File: config.mk
export PLATFORM = ihp-sg13g2
export DESIGN_NAME = quick_spi_master
export DESIGN_NICKNAME = d
export VERILOG_FILES = /design/src/rtl/quick_spi_pkg.sv /design/src/rtl/quick_spi_bit_index.sv /design/src/rtl/quick_spi_master.sv
export SDC_FILE = /design/constraint.sdc
export NUM_CORES = 1
export LEC_CHECK = 0
export BUFFER_PORTS_ARGS = -buffer_cell sg13g2_buf_2
export CAP_MARGIN = 10
export CORE_UTILIZATION = 58
export DETAILED_ROUTE_END_ITERATION = 12
export PLACE_DENSITY_LB_ADDON = 0.12
export SYNTH_ARGS = -nofsm -noshare
export SYNTH_HDL_FRONTEND = slang
export SYNTH_SLANG_ARGS = --single-unit
File: constraint.sdc
create_clock -name clk -period 1.4 [get_ports clk]
set_input_delay 0.28 -clock clk [delete_from_list [all_inputs] [get_ports clk]]
set_output_delay 0.28 -clock clk [all_outputs]
set_load 0.01 [all_outputs]
File: src/rtl/quick_spi_pkg.sv
// Shared types and constants for the quick SPI master.
// Covers the frame state machine, operation codes and the word bit-ordering rule.
package quick_spi_pkg;

    typedef enum logic [2:0] {
        IDLE,
        WRITE,
        READ_WAIT,
        READ,
        DONE
    } state_e;

    localparam logic OP_WRITE = 1'b0;
    localparam logic OP_READ  = 1'b1;

    localparam int BYTES_LITTLE_ENDIAN = 0;
    localparam int BYTES_BIG_ENDIAN    = 1;
    localparam int BITS_LSB_FIRST      = 0;
    localparam int BITS_MSB_FIRST      = 1;

    // Word bit position of the seq-th bit on the wire, for a word of 'width' bits.
    function automatic int bit_position(input int seq, input int width,
                                        input int bytes_order, input int bits_order);
        int byte_sel;
        int bit_sel;
        byte_sel = seq / 8;
        bit_sel  = seq % 8;
        if (bytes_order == BYTES_BIG_ENDIAN) begin
            byte_sel = (width / 8) - 1 - byte_sel;
        end
        if (bits_order == BITS_MSB_FIRST) begin
            bit_sel = 7 - bit_sel;
        end
        return (byte_sel * 8) + bit_sel;
    endfunction

endpackage

File: src/rtl/quick_spi_bit_index.sv
// Maps a sequential wire bit number to its position inside a WIDTH-bit word,
// honouring byte order and bit-within-byte order. Pure combinational lookup.
module quick_spi_bit_index
    import quick_spi_pkg::*;
#(
    parameter int WIDTH       = 8,
    parameter int BYTES_ORDER = 0,
    parameter int BITS_ORDER  = 0,
    localparam int IDX_W      = $clog2(WIDTH)
) (
    input  logic [IDX_W-1:0] seq,
    output logic [IDX_W-1:0] pos
);

    logic [IDX_W-1:0] map [WIDTH];

    // The table is fully constant; synthesis folds it into a small mux.
    for (genvar gi = 0; gi < WIDTH; gi++) begin : g_map
        assign map[gi] = IDX_W'(bit_position(gi, WIDTH, BYTES_ORDER, BITS_ORDER));
    end

    assign pos = map[seq];

endmodule

File: src/rtl/quick_spi_master.sv
// SPI master: one-hot slave select, fixed-length write and read frames, sclk = clk/2.
// Optional `busy` output is compiled in when QUICK_SPI_BUSY_EN is defined.
module quick_spi_master
    import quick_spi_pkg::*;
#(
    parameter int INCOMING_DATA_WIDTH      = 8,
    parameter int OUTGOING_DATA_WIDTH      = 16,
    parameter bit CPOL                     = 1'b0,
    parameter bit CPHA                     = 1'b0,
    parameter int EXTRA_WRITE_SCLK_TOGGLES = 6,
    parameter int EXTRA_READ_SCLK_TOGGLES  = 4,
    parameter int BYTES_ORDER              = 0,
    parameter int BITS_ORDER               = 0,
    parameter int NUMBER_OF_SLAVES         = 2
) (
    input  logic                           clk,
    input  logic                           reset,
    input  logic                           enable,
    input  logic                           start_transaction,
    input  logic [NUMBER_OF_SLAVES-1:0]    slave,
    input  logic                           operation,
    output logic                           end_of_transaction,
    output logic [INCOMING_DATA_WIDTH-1:0] incoming_data,
    input  logic [OUTGOING_DATA_WIDTH-1:0] outgoing_data,
    output logic                           mosi,
    input  logic                           miso,
    output logic                           sclk,
    output logic [NUMBER_OF_SLAVES-1:0]    ss_n
`ifdef QUICK_SPI_BUSY_EN
    ,
    output logic                           busy
`endif
);

    localparam int TX_IDX_W         = $clog2(OUTGOING_DATA_WIDTH);
    localparam int RX_IDX_W         = $clog2(INCOMING_DATA_WIDTH);
    localparam int WR_DATA_TOGGLES  = 2 * OUTGOING_DATA_WIDTH;
    localparam int WR_FRAME_TOGGLES = WR_DATA_TOGGLES + EXTRA_WRITE_SCLK_TOGGLES;
    localparam int RD_DATA_TOGGLES  = 2 * INCOMING_DATA_WIDTH;
    localparam int CNT_W            = $clog2(WR_FRAME_TOGGLES + EXTRA_READ_SCLK_TOGGLES
                                             + RD_DATA_TOGGLES + 2);

    state_e                         state_q, state_d;
    logic [CNT_W-1:0]               cnt_q, cnt_d;
    logic                           op_q, op_d;
    logic [OUTGOING_DATA_WIDTH-1:0] tx_data_q, tx_data_d;
    logic [INCOMING_DATA_WIDTH-1:0] rx_buf_q, rx_buf_d;
    logic [INCOMING_DATA_WIDTH-1:0] incoming_q, incoming_d;
    logic                           mosi_q, mosi_d;
    logic                           sclk_q, sclk_d;
    logic                           eot_q, eot_d;
    logic [NUMBER_OF_SLAVES-1:0]    ss_n_q, ss_n_d;

    logic [CNT_W-1:0]    tx_bit_num;
    logic                tx_valid;
    logic                shift_edge;
    logic                sample_edge;
    logic [TX_IDX_W-1:0] tx_seq;
    logic [TX_IDX_W-1:0] tx_pos;
    logic [RX_IDX_W-1:0] rx_seq;
    logic [RX_IDX_W-1:0] rx_pos;

    // cnt_q counts toggles within the current phase; even values are leading edges.
    // The bit that follows a shift edge is (cnt+1)/2 for either clock phase.
    assign tx_bit_num  = (cnt_q + CNT_W'(1)) >> 1;
    assign tx_valid    = tx_bit_num < CNT_W'(OUTGOING_DATA_WIDTH);
    assign shift_edge  = CPHA ? (~cnt_q[0] && (cnt_q != '0)) : cnt_q[0];
    assign sample_edge = CPHA ? cnt_q[0] : ~cnt_q[0];
    assign tx_seq      = (state_q == IDLE) ? '0 : tx_bit_num[TX_IDX_W-1:0];
    assign rx_seq      = RX_IDX_W'(cnt_q >> 1);

    quick_spi_bit_index #(
        .WIDTH       (OUTGOING_DATA_WIDTH),
        .BYTES_ORDER (BYTES_ORDER),
        .BITS_ORDER  (BITS_ORDER)
    ) u_tx_index (
        .seq (tx_seq),
        .pos (tx_pos)
    );

    quick_spi_bit_index #(
        .WIDTH       (INCOMING_DATA_WIDTH),
        .BYTES_ORDER (BYTES_ORDER),
        .BITS_ORDER  (BITS_ORDER)
    ) u_rx_index (
        .seq (rx_seq),
        .pos (rx_pos)
    );

    always_comb begin
        state_d    = state_q;
        cnt_d      = cnt_q;
        op_d       = op_q;
        tx_data_d  = tx_data_q;
        rx_buf_d   = rx_buf_q;
        incoming_d = incoming_q;
        mosi_d     = 1'b0;
        sclk_d     = CPOL;
        ss_n_d     = ss_n_q;
        eot_d      = 1'b0;

        unique case (state_q)
            IDLE: begin
                ss_n_d = '1;
                if (start_transaction) begin
                    state_d   = WRITE;
                    cnt_d     = '0;
                    op_d      = operation;
                    tx_data_d = outgoing_data;
                    rx_buf_d  = '0;
                    ss_n_d    = ~slave;
                    mosi_d    = outgoing_data[tx_pos];
                end
            end

            WRITE: begin
                sclk_d = ~sclk_q;
                cnt_d  = cnt_q + CNT_W'(1);
                mosi_d = mosi_q;
                if (shift_edge) begin
                    mosi_d = tx_valid ? tx_data_q[tx_pos] : 1'b0;
                end
                if ((op_q == OP_WRITE) && (cnt_q == CNT_W'(WR_FRAME_TOGGLES - 1))) begin
                    state_d = DONE;
                end else if ((op_q == OP_READ) && (cnt_q == CNT_W'(WR_DATA_TOGGLES - 1))) begin
                    cnt_d   = '0;
                    state_d = (EXTRA_READ_SCLK_TOGGLES == 0) ? READ : READ_WAIT;
                end
            end

            READ_WAIT: begin
                sclk_d = ~sclk_q;
                cnt_d  = cnt_q + CNT_W'(1);
                if (cnt_q == CNT_W'(EXTRA_READ_SCLK_TOGGLES - 1)) begin
                    cnt_d   = '0;
                    state_d = READ;
                end
            end

            READ: begin
                sclk_d = ~sclk_q;
                cnt_d  = cnt_q + CNT_W'(1);
                if (sample_edge) begin
                    rx_buf_d[rx_pos] = miso;
                end
                // With CPHA=1 the last sample lands on this final edge, hence rx_buf_d.
                if (cnt_q == CNT_W'(RD_DATA_TOGGLES - 1)) begin
                    state_d    = DONE;
                    incoming_d = rx_buf_d;
                end
            end

            DONE: begin
                state_d = IDLE;
                ss_n_d  = '1;
            end

            default: begin
                state_d = IDLE;
                ss_n_d  = '1;
            end
        endcase

        if (state_d == DONE) begin
            sclk_d = CPOL;
            mosi_d = 1'b0;
            ss_n_d = '1;
            eot_d  = 1'b1;
        end

        // Abort: drop the frame silently and keep the last good read word.
        if (!enable) begin
            state_d    = IDLE;
            cnt_d      = '0;
            sclk_d     = CPOL;
            mosi_d     = 1'b0;
            ss_n_d     = '1;
            eot_d      = 1'b0;
            incoming_d = incoming_q;
        end
    end

    always_ff @(posedge clk) begin
        if (reset) begin
            state_q    <= IDLE;
            cnt_q      <= '0;
            op_q       <= OP_WRITE;
            tx_data_q  <= '0;
            rx_buf_q   <= '0;
            incoming_q <= '0;
            mosi_q     <= 1'b0;
            sclk_q     <= CPOL;
            eot_q      <= 1'b0;
            ss_n_q     <= '1;
        end else begin
            state_q    <= state_d;
            cnt_q      <= cnt_d;
            op_q       <= op_d;
            tx_data_q  <= tx_data_d;
            rx_buf_q   <= rx_buf_d;
            incoming_q <= incoming_d;
            mosi_q     <= mosi_d;
            sclk_q     <= sclk_d;
            eot_q      <= eot_d;
            ss_n_q     <= ss_n_d;
        end
    end

    assign end_of_transaction = eot_q;
    assign incoming_data      = incoming_q;
    assign mosi               = mosi_q;
    assign sclk               = sclk_q;
    assign ss_n               = ss_n_q;

`ifdef QUICK_SPI_BUSY_EN
    // The start cycle is still in IDLE, so busy must look at the request directly.
    assign busy = !reset && ((state_q != IDLE) || (enable && start_transaction));
`endif

endmodule

# Word-level counts from Yosys, hierarchy flattened
# Memories as Yosys holds them, arrays and structs flattened.
# Cells that the tools add are included.
# word_totals
regBits,47
romBits,88
input_bits,24
out_inout_bits,13
word_cells,83
mem_count,2
# memory_table
memory,words,width,rd,rd_ports_with_merged_regs,wr,line_no,source
(name not given),16,4,1,0,0,quick_spi_bit_index.sv:22,assign pos = map[seq];
(name not given),8,3,1,0,0,quick_spi_bit_index.sv:22,
# classes
add_sub_neg,1
magnitude_cmp,6
eq_ne,10
mux,33
bitwise_logic,7
reduce_logical,14
# op_table
operator,n
6-bit 2-to-1 mux,4
6-bit case mux with 4 select lines,1
3-bit 2-to-1 mux,7
8-bit 2-to-1 mux,2
8-bit case mux with 2 select lines,1
4-bit 2-to-1 mux,3
3-bit case mux with 4 select lines,1
1-bit binary-select mux with 4-bit select,2
8-bit bitwise mux,1
1-bit 2-to-1 mux,7
6-bit by 1-bit adder with 6-bit output (second input constant),1
3-bit by 2-bit equality test with 1-bit output (second input constant),2
6-bit by 2-bit equality test with 1-bit output (second input constant),1
6-bit by 4-bit equality test with 1-bit output (second input constant),1
6-bit by 5-bit equality test with 1-bit output (second input constant),1
6-bit equality test (second input constant),1
2-bit AND reduction,3
3-bit OR reduction,2
5-bit greater-or-equal comparator (second input constant),1
4-bit by 5-bit < comparator with 1-bit output (second input constant),1
5-bit < comparator (second input constant),1
4-bit NOT with 5-bit output,1
4-bit greater-or-equal comparator (second input constant),1
3-bit by 4-bit < comparator with 1-bit output (second input constant),1
other kinds (18),24

# Longest topological paths before layout
# Gate-level depths: netlist (run 1).
# logic_depth
depth_word,11
depth_mapped,8
mapped_depth_nobuf,6

# Hierarchy
# A second synthesis (run 1) with hierarchy kept.
# unflattened
hier_cells,318
hier_area_um2,4965.9
# modules_own_cells
mod,n_inst,cells_each,area_each_um2,seq_area_each_um2
quick_spi_master,1,311,4915.1,2253.5
quick_spi_bit_index at u_tx_index,1,4,29.0,0.0
quick_spi_bit_index at u_rx_index,1,3,21.8,0.0

# Worst setup path before layout (run 1)
# No wires, ideal clock.
# synth_path
path_kind,register to register
start,reg state_q[2]
end,reg mosi_q (netlist: mosi)
setup_ns,0.124
arrival_time_ns,1.000
required_time_ns,1.276
slack_ns,0.276
stages_incl_launch_ff,8
path_buffers,2
synth_period_minus_slack_ns,1.124
path_cell_list,dfrbpq_1 > buf_4 > or3_1 > buf_4 > and2_1 > mux4_1 > a22oi_1 > a21oi_1
# synth_via
elab_chain_len,11
elab_cells_between_ends,26
classes_between,eq/ne (5); mux (17); bitwise (1); reduce/logical (2); memory (1)
# synth_rtl
item,line_no,source
from (decl),quick_spi_master.sv:43,"state_e state_q, state_d;"
from (signal assigned),quick_spi_master.sv:196,state_q <= state_d;
3-bit zero test,"quick_spi_master.sv:69, quick_spi_master.sv:102",
4-bit 2-to-1 mux,quick_spi_master.sv:69,assign tx_seq = (state_q == IDLE) ? '0 : tx_bit_num[TX_IDX_W-1:0];
4-bit NOT with 5-bit output (implied by the code),quick_spi_bit_index.sv:22,
memory read 16 x 4 bit,n/a,
4-bit 2-to-1 mux (implied by the code) (2 in series),quick_spi_bit_index.sv:22,
1-bit binary-select mux with 4-bit select,quick_spi_master.sv:121,mosi_d = tx_valid ? tx_data_q[tx_pos] : 1'b0;
1-bit 2-to-1 mux (implied by the code),quick_spi_master.sv:121,
1-bit 2-to-1 mux,quick_spi_master.sv:121,
1-bit 2-to-1 mux,quick_spi_master.sv:120,if (shift_edge) begin
1-bit case mux with 2 select lines,quick_spi_master.sv:102,unique case (state_q)
to (signal assigned),quick_spi_master.sv:202,mosi_q <= mosi_d;
to (decl),quick_spi_master.sv:49,"logic mosi_q, mosi_d;"
# Several ways; a longest one is shown, not always the timed one. The select of a mux whose other input is x is not followed.
# A chain may end at the register's enable or synchronous reset.

# Final worst setup path (run 1)
# layout_path
start,reg cnt_q[2]
end,reg mosi_q (netlist: mosi)
# layout_via
elab_chain_len,11
elab_cells_between_ends,28
classes_between,add/sub (1); order compare (1); eq/ne (5); mux (16); bitwise (1); reduce/logical (3); memory (1)
# layout_rtl
item,line_no,source
from (decl),quick_spi_master.sv:44,"logic [CNT_W-1:0] cnt_q, cnt_d;"
from (signal assigned),quick_spi_master.sv:197,cnt_q <= cnt_d;
6-bit by 1-bit adder with 6-bit output,quick_spi_master.sv:65,assign tx_bit_num = (cnt_q + CNT_W'(1)) >> 1;
4-bit 2-to-1 mux,quick_spi_master.sv:69,
4-bit NOT with 5-bit output (implied by the code),quick_spi_bit_index.sv:22,
memory read 16 x 4 bit,n/a,
4-bit 2-to-1 mux (implied by the code) (2 in series),quick_spi_bit_index.sv:22,
1-bit binary-select mux with 4-bit select,quick_spi_master.sv:121,
1-bit 2-to-1 mux (implied by the code),quick_spi_master.sv:121,
1-bit 2-to-1 mux,quick_spi_master.sv:121,
1-bit 2-to-1 mux,quick_spi_master.sv:120,
1-bit case mux with 2 select lines,quick_spi_master.sv:102,
# Several ways; a longest one is shown, not always the timed one. The select of a mux whose other input is x is not followed.

==> run summary, run 1 <==
Hold Path Origin: reset
Clock latency on the worst-skew pair: 220 ps
GPL Wtd Cong: 0.5023
Critical path origin: cnt_q[2]$_SDFFE_PP0P_
Max Cap Violations: 0
Layout area overhead: 16.09%
Initial antenna violation count: 0
Max-slew violations: 0
Ys flop type: dfrbpq_1
Initial Util: 59.46%
Hold crit path type: input port to register
Syn Area/Cell: 14.97 um2
Most frequent cell after synthesis: nand2_1
DR vias/cell: 5.748
Max-fanout violation count: 0
# fillers: 422
CTS H-tree depth: 3
Reg2reg end: mosi$_SDFFE_PP0P_
Hold-fix buffers, CTS: 0
Slew @ Worst Pin: 233.6 ps
Top cells by count, synth: nand2_1 (53), a21oi_1 (48), dfrbpq_1 (46), nor2_1 (36), nor3_1 (16)
P per Cell Area: 432.6 nW/um2
Pin count of the biggest net entering global routing: 9
CTS Buf Count: 9
Pre-Repair DR Iteration Count: 4
Cell count after synthesis: 332
Yosys cell types: 35
Critical path peak fanout: 8
Sequential element share of the synthesized area: 45.33%
Via count of the first global-routing pass: 2533
Max_slew headroom: 90.68%
Die area: 16280 um2
Final Hold Viols: 0
Ratio of cells with drive above 1 in the final layout: 13.27%
Max Clock Skew: 6.206 ps
Number of synthesized register bits: 46
Gr ovfl total: 0
FF-to-FF Start: cnt_q[2]$_SDFFE_PP0P_
Final HPWL DP: 7.479 mm
Die Span Y: 127.6 um
CP Data Arrival Time: 1390 ps
Total power: 2.497 mW
Final worst-path cycle share: 92.29%
Antenna diodes: 0
Clock root buffer: buf_4
Fin crit period: 1292 ps
Core area: 8361 um2
Synth top area share: 45.33%
Nets: 461
CP startpoint kind: register
Crit path to: mosi$_SDFFE_PP0P_
Clock buffer depth: 2
Post-route ant nets: 0
Max IR drop VDD: 5.811 mV
Routed WL: 9.343 mm
CTS tree: built
R2R depth: 6
Total track usage: 8.151%
Vias: 2512
Synthesized area: 4971 um2
Post-synth top area cell: dfrbpq_1
Sink Count: 46
I/O pin count: 37
Crit path kind: register to register
LEAKAGE: 184.4 nW
DRC Markers: 0
Clock slew seen by the registers of the worst setup and hold paths: 50 ps
Initial drt markers: 135
YS warnings: 1
Setup TNS: 0 ps
RSZ-0062 raised after global routing: no
Outcome: finished clean
Horiz. Die Dim: 127.6 um
Port Buffers: 36
Data required, critical path: 1490 ps
Crit path capture type: register
R2R setup slack: 110 ps
Std cell rows: 24
Drt wl/cell: 21.38 um
Final setup vio count: 0
First-pass GRT wire length: 14.89 mm
Max Freq: 773.9 MHz
Area contributors post-synth: dfrbpq_1 (45%), a21oi_1 (8.8%), nand2_1 (7.7%)
# Taps: 0
layer usage:
layer	track usage (%)	wire length, um	part of all wire [%]
Metal5	0	22	0.24
Metal4	0.2356	350	3.7
Metal3	13.45	4244	45
Metal2	19.64	4726	51
report_power, final:
| group | switching (mW) | internal (mW) | total, mW |
|---|---|---|---|
| combinational | 0.0957 | 0.0609 | 0.157 |
| clock | 0.283 | 0.241 | 0.524 |
| sequential | 0.0126 | 1.80 | 1.82 |
| total | 0.391 | 2.11 | 2.50 |
state kept, by name, indices dropped and copies added (netlist names):
name and cells:
cnt_q 6, incoming_data 8, mosi 1, op_q 1, rx_buf_q 8, sclk 1
ss_n 2, state_q 3, tx_data_q 16
critical path, stage by stage, from the launching register on:
cell and delay [ps]:
dfrbpq_1 260, and4_1 330, xnor2_1 100, or4_1 230
a21oi_1 70, a22oi_1 90, a21oi_1 80
final cells by class:
type	instances	area (um2)	area share (%)
Inverter	7	38.10	0.6602
Sequential cell	46	2255	39.08
Multi-Input combinational cell	252	2377	41.18
Clock inverter	2	10.89	0.1886
Clock buffer	9	130.6	2.263
Timing Repair Buffer	75	626.0	10.85
Tie cell	46	333.8	5.784
metrics by stage:
stage / setup WS, ps / util [%] / hold WS (ps) / cells / area, um2
CTS: 61.32 / 68.60 / 201.8 / 433 / 5735
global placement: 137.7 / 66.91 / 249.2 / 422 / 5594
finish: 107.9 / 69.03 / 214.8 / 437 / 5772
global route: 6.505 / 69.03 / 198.2 / 437 / 5772
detailed placement: 73.82 / 66.91 / 251.2 / 422 / 5594
floorplan: 275.9 / - / 267.8 / 377 / 5298
worst min path at each step:
stage	to	slack (ps)	cells after the start
5_1_grt	incoming_data[7]$_SDFFE_PP0P_	200	2
2_1_floorplan	sclk$_SDFF_PP0_	270	1
3_3_place_gp	sclk$_SDFF_PP0_	250	1
4_1_cts	incoming_data[7]$_SDFFE_PP0P_	200	2
6_report	incoming_data[0]$_SDFFE_PP0P_	210	2
3_5_place_dp	sclk$_SDFF_PP0_	250	1
cells in the final DEF (no fill, tap or decap), drive strengths merged, types with 4 or more instances in the layout:
master	count
nor2b	6
inv	9
or2	5
tiehi	46
nor3	17
dfrbpq	46
nor2	37
nand3	15
mux2	10
o21ai	10
buf	84
xnor2	4
nor4	7
a21oi	48
nand2b	12
nand2	54
and2	6
what timing repair did:
action	in CTS	in global routing
setup endpoints to repair	0	10
setup buffers	0	4
resized for setup	0	3
cells by family (layout without fill, tap and decap cells):
group           Yosys count  in the layout  synth area share [%]
xor+xnor                  5              5                 1.460
flops                    46             46                 45.33
compound gates           64             64                 12.08
other cells               1             46                0.1460
mux                      11             11                 4.416
simple gates            172            172                 29.75
buf+inv                  33             93                 6.825
Power figures use the tool's default switching activity.
==> run 2: changes to the inputs <==
--- a/config.mk
+++ b/config.mk
@@ -7,7 +7,7 @@
 export LEC_CHECK = 0
 export BUFFER_PORTS_ARGS = -buffer_cell sg13g2_buf_2
 export CAP_MARGIN = 10
-export CORE_UTILIZATION = 58
+export CORE_UTILIZATION = 53
 export DETAILED_ROUTE_END_ITERATION = 12
 export PLACE_DENSITY_LB_ADDON = 0.12
 export SYNTH_ARGS = -nofsm -noshare
==> constraint.sdc (replaced) <==
create_clock -name clk -period 1.1 [get_ports clk]
set_input_delay 0.22 -clock clk [delete_from_list [all_inputs] [get_ports clk]]
set_output_delay 0.22 -clock clk [all_outputs]
set_load 0.01 [all_outputs]
==> run 2 against run 1 <==
The flow now finishes with violations (setup timing). Largest cell class unchanged. Utilization up 0.30 points. Critical path type unchanged. Routed wire length is 9.4% higher. Worst hold slack worse by 58 ps. Combinational power rose by 48%. Final cell count up 8.5%. Highest routed layer unchanged.
==> run summary, run 2 (synthesis results as in run 1) <==
R2R setup slack: -30 ps
Core area: 9117 um2
CP startpoint kind: register
Final Hold Viols: 0
Largest Register: tx_data_q
I/O pin count: 37
Post-route ant nets: 0
Metal3 WL post-DR: 4.262 mm
R2R depth: 6
Initial Util: 54.53%
Die area: 17380 um2
Clock slew seen by the registers of the worst setup and hold paths: 50 ps
Non-filler cells, final: 474
Max FFs per register: 16
Outcome: complete, but fails checks
Clock root buffer: buf_4
Drt wl/cell: 21.57 um
RSZ-0062 raised after global routing: yes
CP Data Arrival Time: 1250 ps
Fin crit period: 1133 ps
Sink Count: 46
Nets: 498
CTS tree: built
Total track usage: 8.059%
Vias: 2630
CTS Buf Count: 9
DR WL Metal4: 509 um
FF-to-FF Start: cnt_q[1]$_SDFFE_PP0P_
Std cell rows: 25
# fillers: 482
DR vias/cell: 5.549
Via count of the first global-routing pass: 2656
Max Freq: 882.4 MHz
Min Hold Slack: 156.8 ps
Horiz. Die Dim: 131.9 um
Max Cap Violations: 0
Ratio of cells with drive above 1 in the final layout: 22.36%
Commonest non-fill, non-tap cell in the layout: buf_1
Antenna diodes: 0
Critical path origin: cnt_q[1]$_SDFFE_PP0P_
Initial drt markers: 199
Clock buffer depth: 2
Commonest non-fill, non-tap cells in the layout: buf_1 (52), nand2_1 (51), buf_2 (50)
First-pass GRT wire length: 15.87 mm
Max-fanout violation count: 0
Slew @ Worst Pin: 252.3 ps
Cells after DPL: 456
Worst Slack Setup Final: -33.22 ps
P per Cell Area: 513.1 nW/um2
Max_slew headroom: 89.94%
Failing checks: setup timing
LEAKAGE: 199.1 nW
Final setup vio count: 5
Worst hold stages: 3
Initial antenna violation count: 0
Reg2reg end: mosi$_SDFFE_PP0P_
Data required, critical path: 1220 ps
Pin count of the biggest net entering global routing: 9
Layout area overhead: 27.15%
Max Clock Skew: 9.164 ps
Port Buffers: 36
Routed WL: 10.22 mm
# Taps: 0
Final worst-path cycle share: 103.0%
Critical path peak fanout: 8
Final HPWL DP: 7.847 mm
Max IR drop VDD: 19.77 mV
Pre-Repair DR Iteration Count: 4
Slowest library cell on the worst path: and4_2
Gr ovfl total: 0
Die Span Y: 131.9 um
Clock latency on the worst-skew pair: 240 ps
GPL Wtd Cong: 0.4822
Metal2 Wirelength: 5.434 mm
Critical path's largest stage delay: 250 ps
Crit path kind: register to register
CTS H-tree depth: 3
Crit path to: mosi$_SDFFE_PP0P_
Crit-path cells: and4_2 > xnor2_1 > or4_1 > a21oi_2 > a22oi_1 > a21oi_1
Hold crit path type: input port to register
Max-slew violations: 0
Crit path capture type: register
DRC Markers: 0
run 2: layout make-up:
class	instances	area, um2	share of cell area (%)
multi-input combinational	252	2520	39.87
sequential	46	2264	35.82
timing repair buffer	112	1022	16.16
tie	46	333.8	5.281
clock buffer	9	130.6	2.067
inverter	7	39.92	0.6315
clock inverter	2	10.89	0.1722
run 2: layer usage:
metal	up-vias	global-route usage, %	part of all wire (%)
Metal5	-	0	0.16
Metal2	1148	20.74	53
Metal4	2	0.1626	5.0
Metal1	1402	-	-
Metal3	78	12.40	42
run 2: repair_timing:
item | 4_1_cts | 5_1_grt
hold buffers | 0 | 0
gates resized for setup | 20 | 30
setup buffers | 2 | 7
pin swaps | 4 | 18
setup endpoints to repair | 20 | 36
run 2: how the worst min path moves through the flow:
stage / from / endpoint / slack, ps
after floorplan: sclk$_SDFF_PP0_ / sclk$_SDFF_PP0_ / 270
after global placement: sclk$_SDFF_PP0_ / sclk$_SDFF_PP0_ / 250
after detailed placement: sclk$_SDFF_PP0_ / sclk$_SDFF_PP0_ / 260
after CTS: outgoing_data[8] / tx_data_q[8]$_SDFFE_PP0P_ / 140
after global routing: outgoing_data[11] / tx_data_q[11]$_SDFFE_PP0P_ / 140
final: outgoing_data[11] / tx_data_q[11]$_SDFFE_PP0P_ / 160
run 2: critical path, delay by kind of cell, from the launching register on:
kind	cells	cell delay, ps
XOR/XNOR	1	80
AND/OR/NAND/NOR	2	480
flip-flops	1	240
AO/OA/AOI/OAI	3	220
run 2: where the power goes:
| part | switching (mW) | internal, mW | total, mW |
|---|---|---|---|
| clock | 0.392 | 0.307 | 0.699 |
| sequential | 0.0170 | 2.30 | 2.31 |
| combinational | 0.133 | 0.0988 | 0.232 |
run 2: through the flow:
stage	area [um2]	power [mW]	setup slack (ps)	setup TNS (ps)	util, %
6_report	6321	3.243	-33.22	-94.32	69.33
5_1_grt	6321	3.352	-104.9	-1020	69.33
4_1_cts	6116	3.251	-25.55	-25.55	67.08
3_5_place_dp	5884	2.560	-136.6	-1136	64.54
3_3_place_gp	5884	2.556	-88.14	-400.3	64.54
2_1_floorplan	5309	2.465	10.76	0	-
==> run 3: changes to the inputs <==
--- a/config.mk
+++ b/config.mk
@@ -7,7 +7,7 @@
 export LEC_CHECK = 0
 export BUFFER_PORTS_ARGS = -buffer_cell sg13g2_buf_2
 export CAP_MARGIN = 10
-export CORE_UTILIZATION = 53
+export CORE_UTILIZATION = 58
 export DETAILED_ROUTE_END_ITERATION = 12
 export PLACE_DENSITY_LB_ADDON = 0.12
 export SYNTH_ARGS = -nofsm -noshare
==> constraint.sdc (replaced) <==
create_clock -name clk -period 1.3 [get_ports clk]
set_input_delay 0.26 -clock clk [delete_from_list [all_inputs] [get_ports clk]]
set_output_delay 0.26 -clock clk [all_outputs]
set_load 0.01 [all_outputs]
==> run 3 against run 2 <==
The flow now finishes without violations. Critical endpoint unchanged. Global-route usage hardly changed. Clock skew is 4.9 ps lower. Register-to-register slack better by 110 ps. Routed wire length is 9.6% lower. Clock-buffer cell count stayed put. Clock power is 20% lower. Via count is 4.4% lower. Sequential share of layout area is 3.1 points higher. Critical path depth is 1 higher. Final cell count is 7.4% lower. Fmax is 7.0% lower. Highest routed layer unchanged. Worst hold slack better by 43 ps.
==> run summary, run 3 (synthesis results as in run 1) <==
Final setup vio count: 0
Crit-path cells: buf_1 > a21oi_1 > nor4_2 > buf_1 > mux4_1 > a22oi_1 > a21oi_1
Metal3 global-route usage: 13.27%
Data required, critical path: 1410 ps
Outcome: finished clean
Initial drt markers: 143
First-pass GRT wire length: 14.55 mm
RSZ-0062 raised after global routing: no
Gr ovfl total: 0
CTS H-tree depth: 3
Routed WL: 9.242 mm
GPL Wtd Cong: 0.5173
Layout area overhead: 16.35%
Critical path peak fanout: 8
Horiz. Die Dim: 127.6 um
Nets: 463
Metal2 Resource Use GR: 19.49%
Max Clock Skew: 4.235 ps
Slowest library cell on the worst path: dfrbpq_1
Max Freq: 820.7 MHz
Non-filler cells, final: 439
Vias: 2513
Clock root buffer: buf_4
Fin crit period: 1218 ps
Port Buffers: 36
Crit path kind: register to register
CTS Buf Count: 9
Max-fanout violation count: 0
Setup TNS: 0 ps
Cells after DPL: 427
LEAKAGE: 183.1 nW
Hold crit path type: input port to register
CP Data Arrival Time: 1330 ps
Worst hold stages: 3
Slew @ Worst Pin: 246.8 ps
Commonest non-fill, non-tap cells in the layout: nand2_1 (53), a21oi_1 (48), dfrbpq_1 (46), tiehi (46), buf_2 (40)
# Taps: 0
Total power: 2.691 mW
Initial Util: 59.46%
Initial antenna violation count: 0
Final HPWL DP: 7.374 mm
DRC Markers: 0
I/O pin count: 37
Die Span Y: 127.6 um
Max-slew violations: 0
Sink Count: 46
Ratio of cells with drive above 1 in the final layout: 12.76%
Max Cap Violations: 0
Critical path's largest stage delay: 250 ps
Clock slew seen by the registers of the worst setup and hold paths: 50 ps
CP startpoint kind: register
Grt Metal4 use: 0%
Total track usage: 8.017%
Final worst-path cycle share: 93.73%
P per Cell Area: 465.2 nW/um2
Die area: 16280 um2
Placed cell areas: 5617 um2
Post-route ant nets: 0
CTS tree: built
Clock latency on the worst-skew pair: 230 ps
Std cell rows: 24
Largest Register: tx_data_q
Core area: 8361 um2
Max_slew headroom: 90.16%
Via count of the first global-routing pass: 2533
Final Hold Viols: 0
Commonest non-fill, non-tap cell in the layout: nand2_1
Pin count of the biggest net entering global routing: 9
Max IR drop VDD: 6.255 mV
Max FFs per register: 16
R2R depth: 7
Clock buffer depth: 2
Cell area after layout: 5784 um2
Top Usage Layer GRT: Metal2
Pre-Repair DR Iteration Count: 4
Drt wl/cell: 21.05 um
Antenna diodes: 0
DR vias/cell: 5.724
Crit path capture type: register
## run 3: cell count changes in the layout (fill, tap and decap cells not counted), sizes merged
cell	before	now
buf	121	86
## run 3: critical path: cells and delay by family, from the launching register on
kind	cells	cell delay (ps)
AO/OA/AOI/OAI	3	250
buffers and inverters	2	270
flip-flops	1	250
multiplexers	1	140
AND/OR/NAND/NOR	1	190
## run 3: worst paths after layout
kind / from / slack, ps / end
setup / recovery: cnt_q[1]$_SDFFE_PP0P_ / 80 / mosi$_SDFFE_PP0P_
hold reg to reg: sclk$_SDFF_PP0_ / 270 / sclk$_SDFF_PP0_
hold / removal: outgoing_data[5] / 200 / tx_data_q[5]$_SDFFE_PP0P_
setup reg to reg: cnt_q[1]$_SDFFE_PP0P_ / 80 / mosi$_SDFFE_PP0P_
## run 3: what timing repair did
item	4_1_cts	5_1_grt
resized for setup	0	5
setup buffers	0	1
endpoints found under the setup margin	0	4
hold buffers	0	0
## run 3: through the flow
| stage | hold slack (ps) | util, % | setup WS (ps) |
|---|---|---|---|
| after floorplan | 267.8 | - | 175.9 |
| after global placement | 249.3 | 67.19 | 118.8 |
| after detailed placement | 255.1 | 67.19 | 93.04 |
| after CTS | 188.8 | 68.88 | 75.55 |
| after global routing | 175.6 | 69.18 | 6.098 |
| final | 200.2 | 69.18 | 81.57 |
## run 3: final cells by class
| class | instances | area (um2) |
|---|---|---|
| fillers | 426 | 2576 |
| multi-input cells | 252 | 2386 |
| flip-flops and latches | 46 | 2253 |
| repair buffers | 77 | 631.4 |
| tie cells | 46 | 333.8 |
| clock buffers | 9 | 130.6 |
| inverters | 7 | 38.10 |
| clock inverters | 2 | 10.89 |
## run 3: power breakdown
group	total [mW]	internal [mW]	switching (mW)
registers	1.96	1.94	0.0160
clock network	0.560	0.259	0.301
logic	0.173	0.0663	0.106
## run 3: routing by layer
metal	part of all wire (%)	wire, um
Metal5	0.065	6
Metal4	2.5	235
Metal2	52	4833
Metal3	45	4167
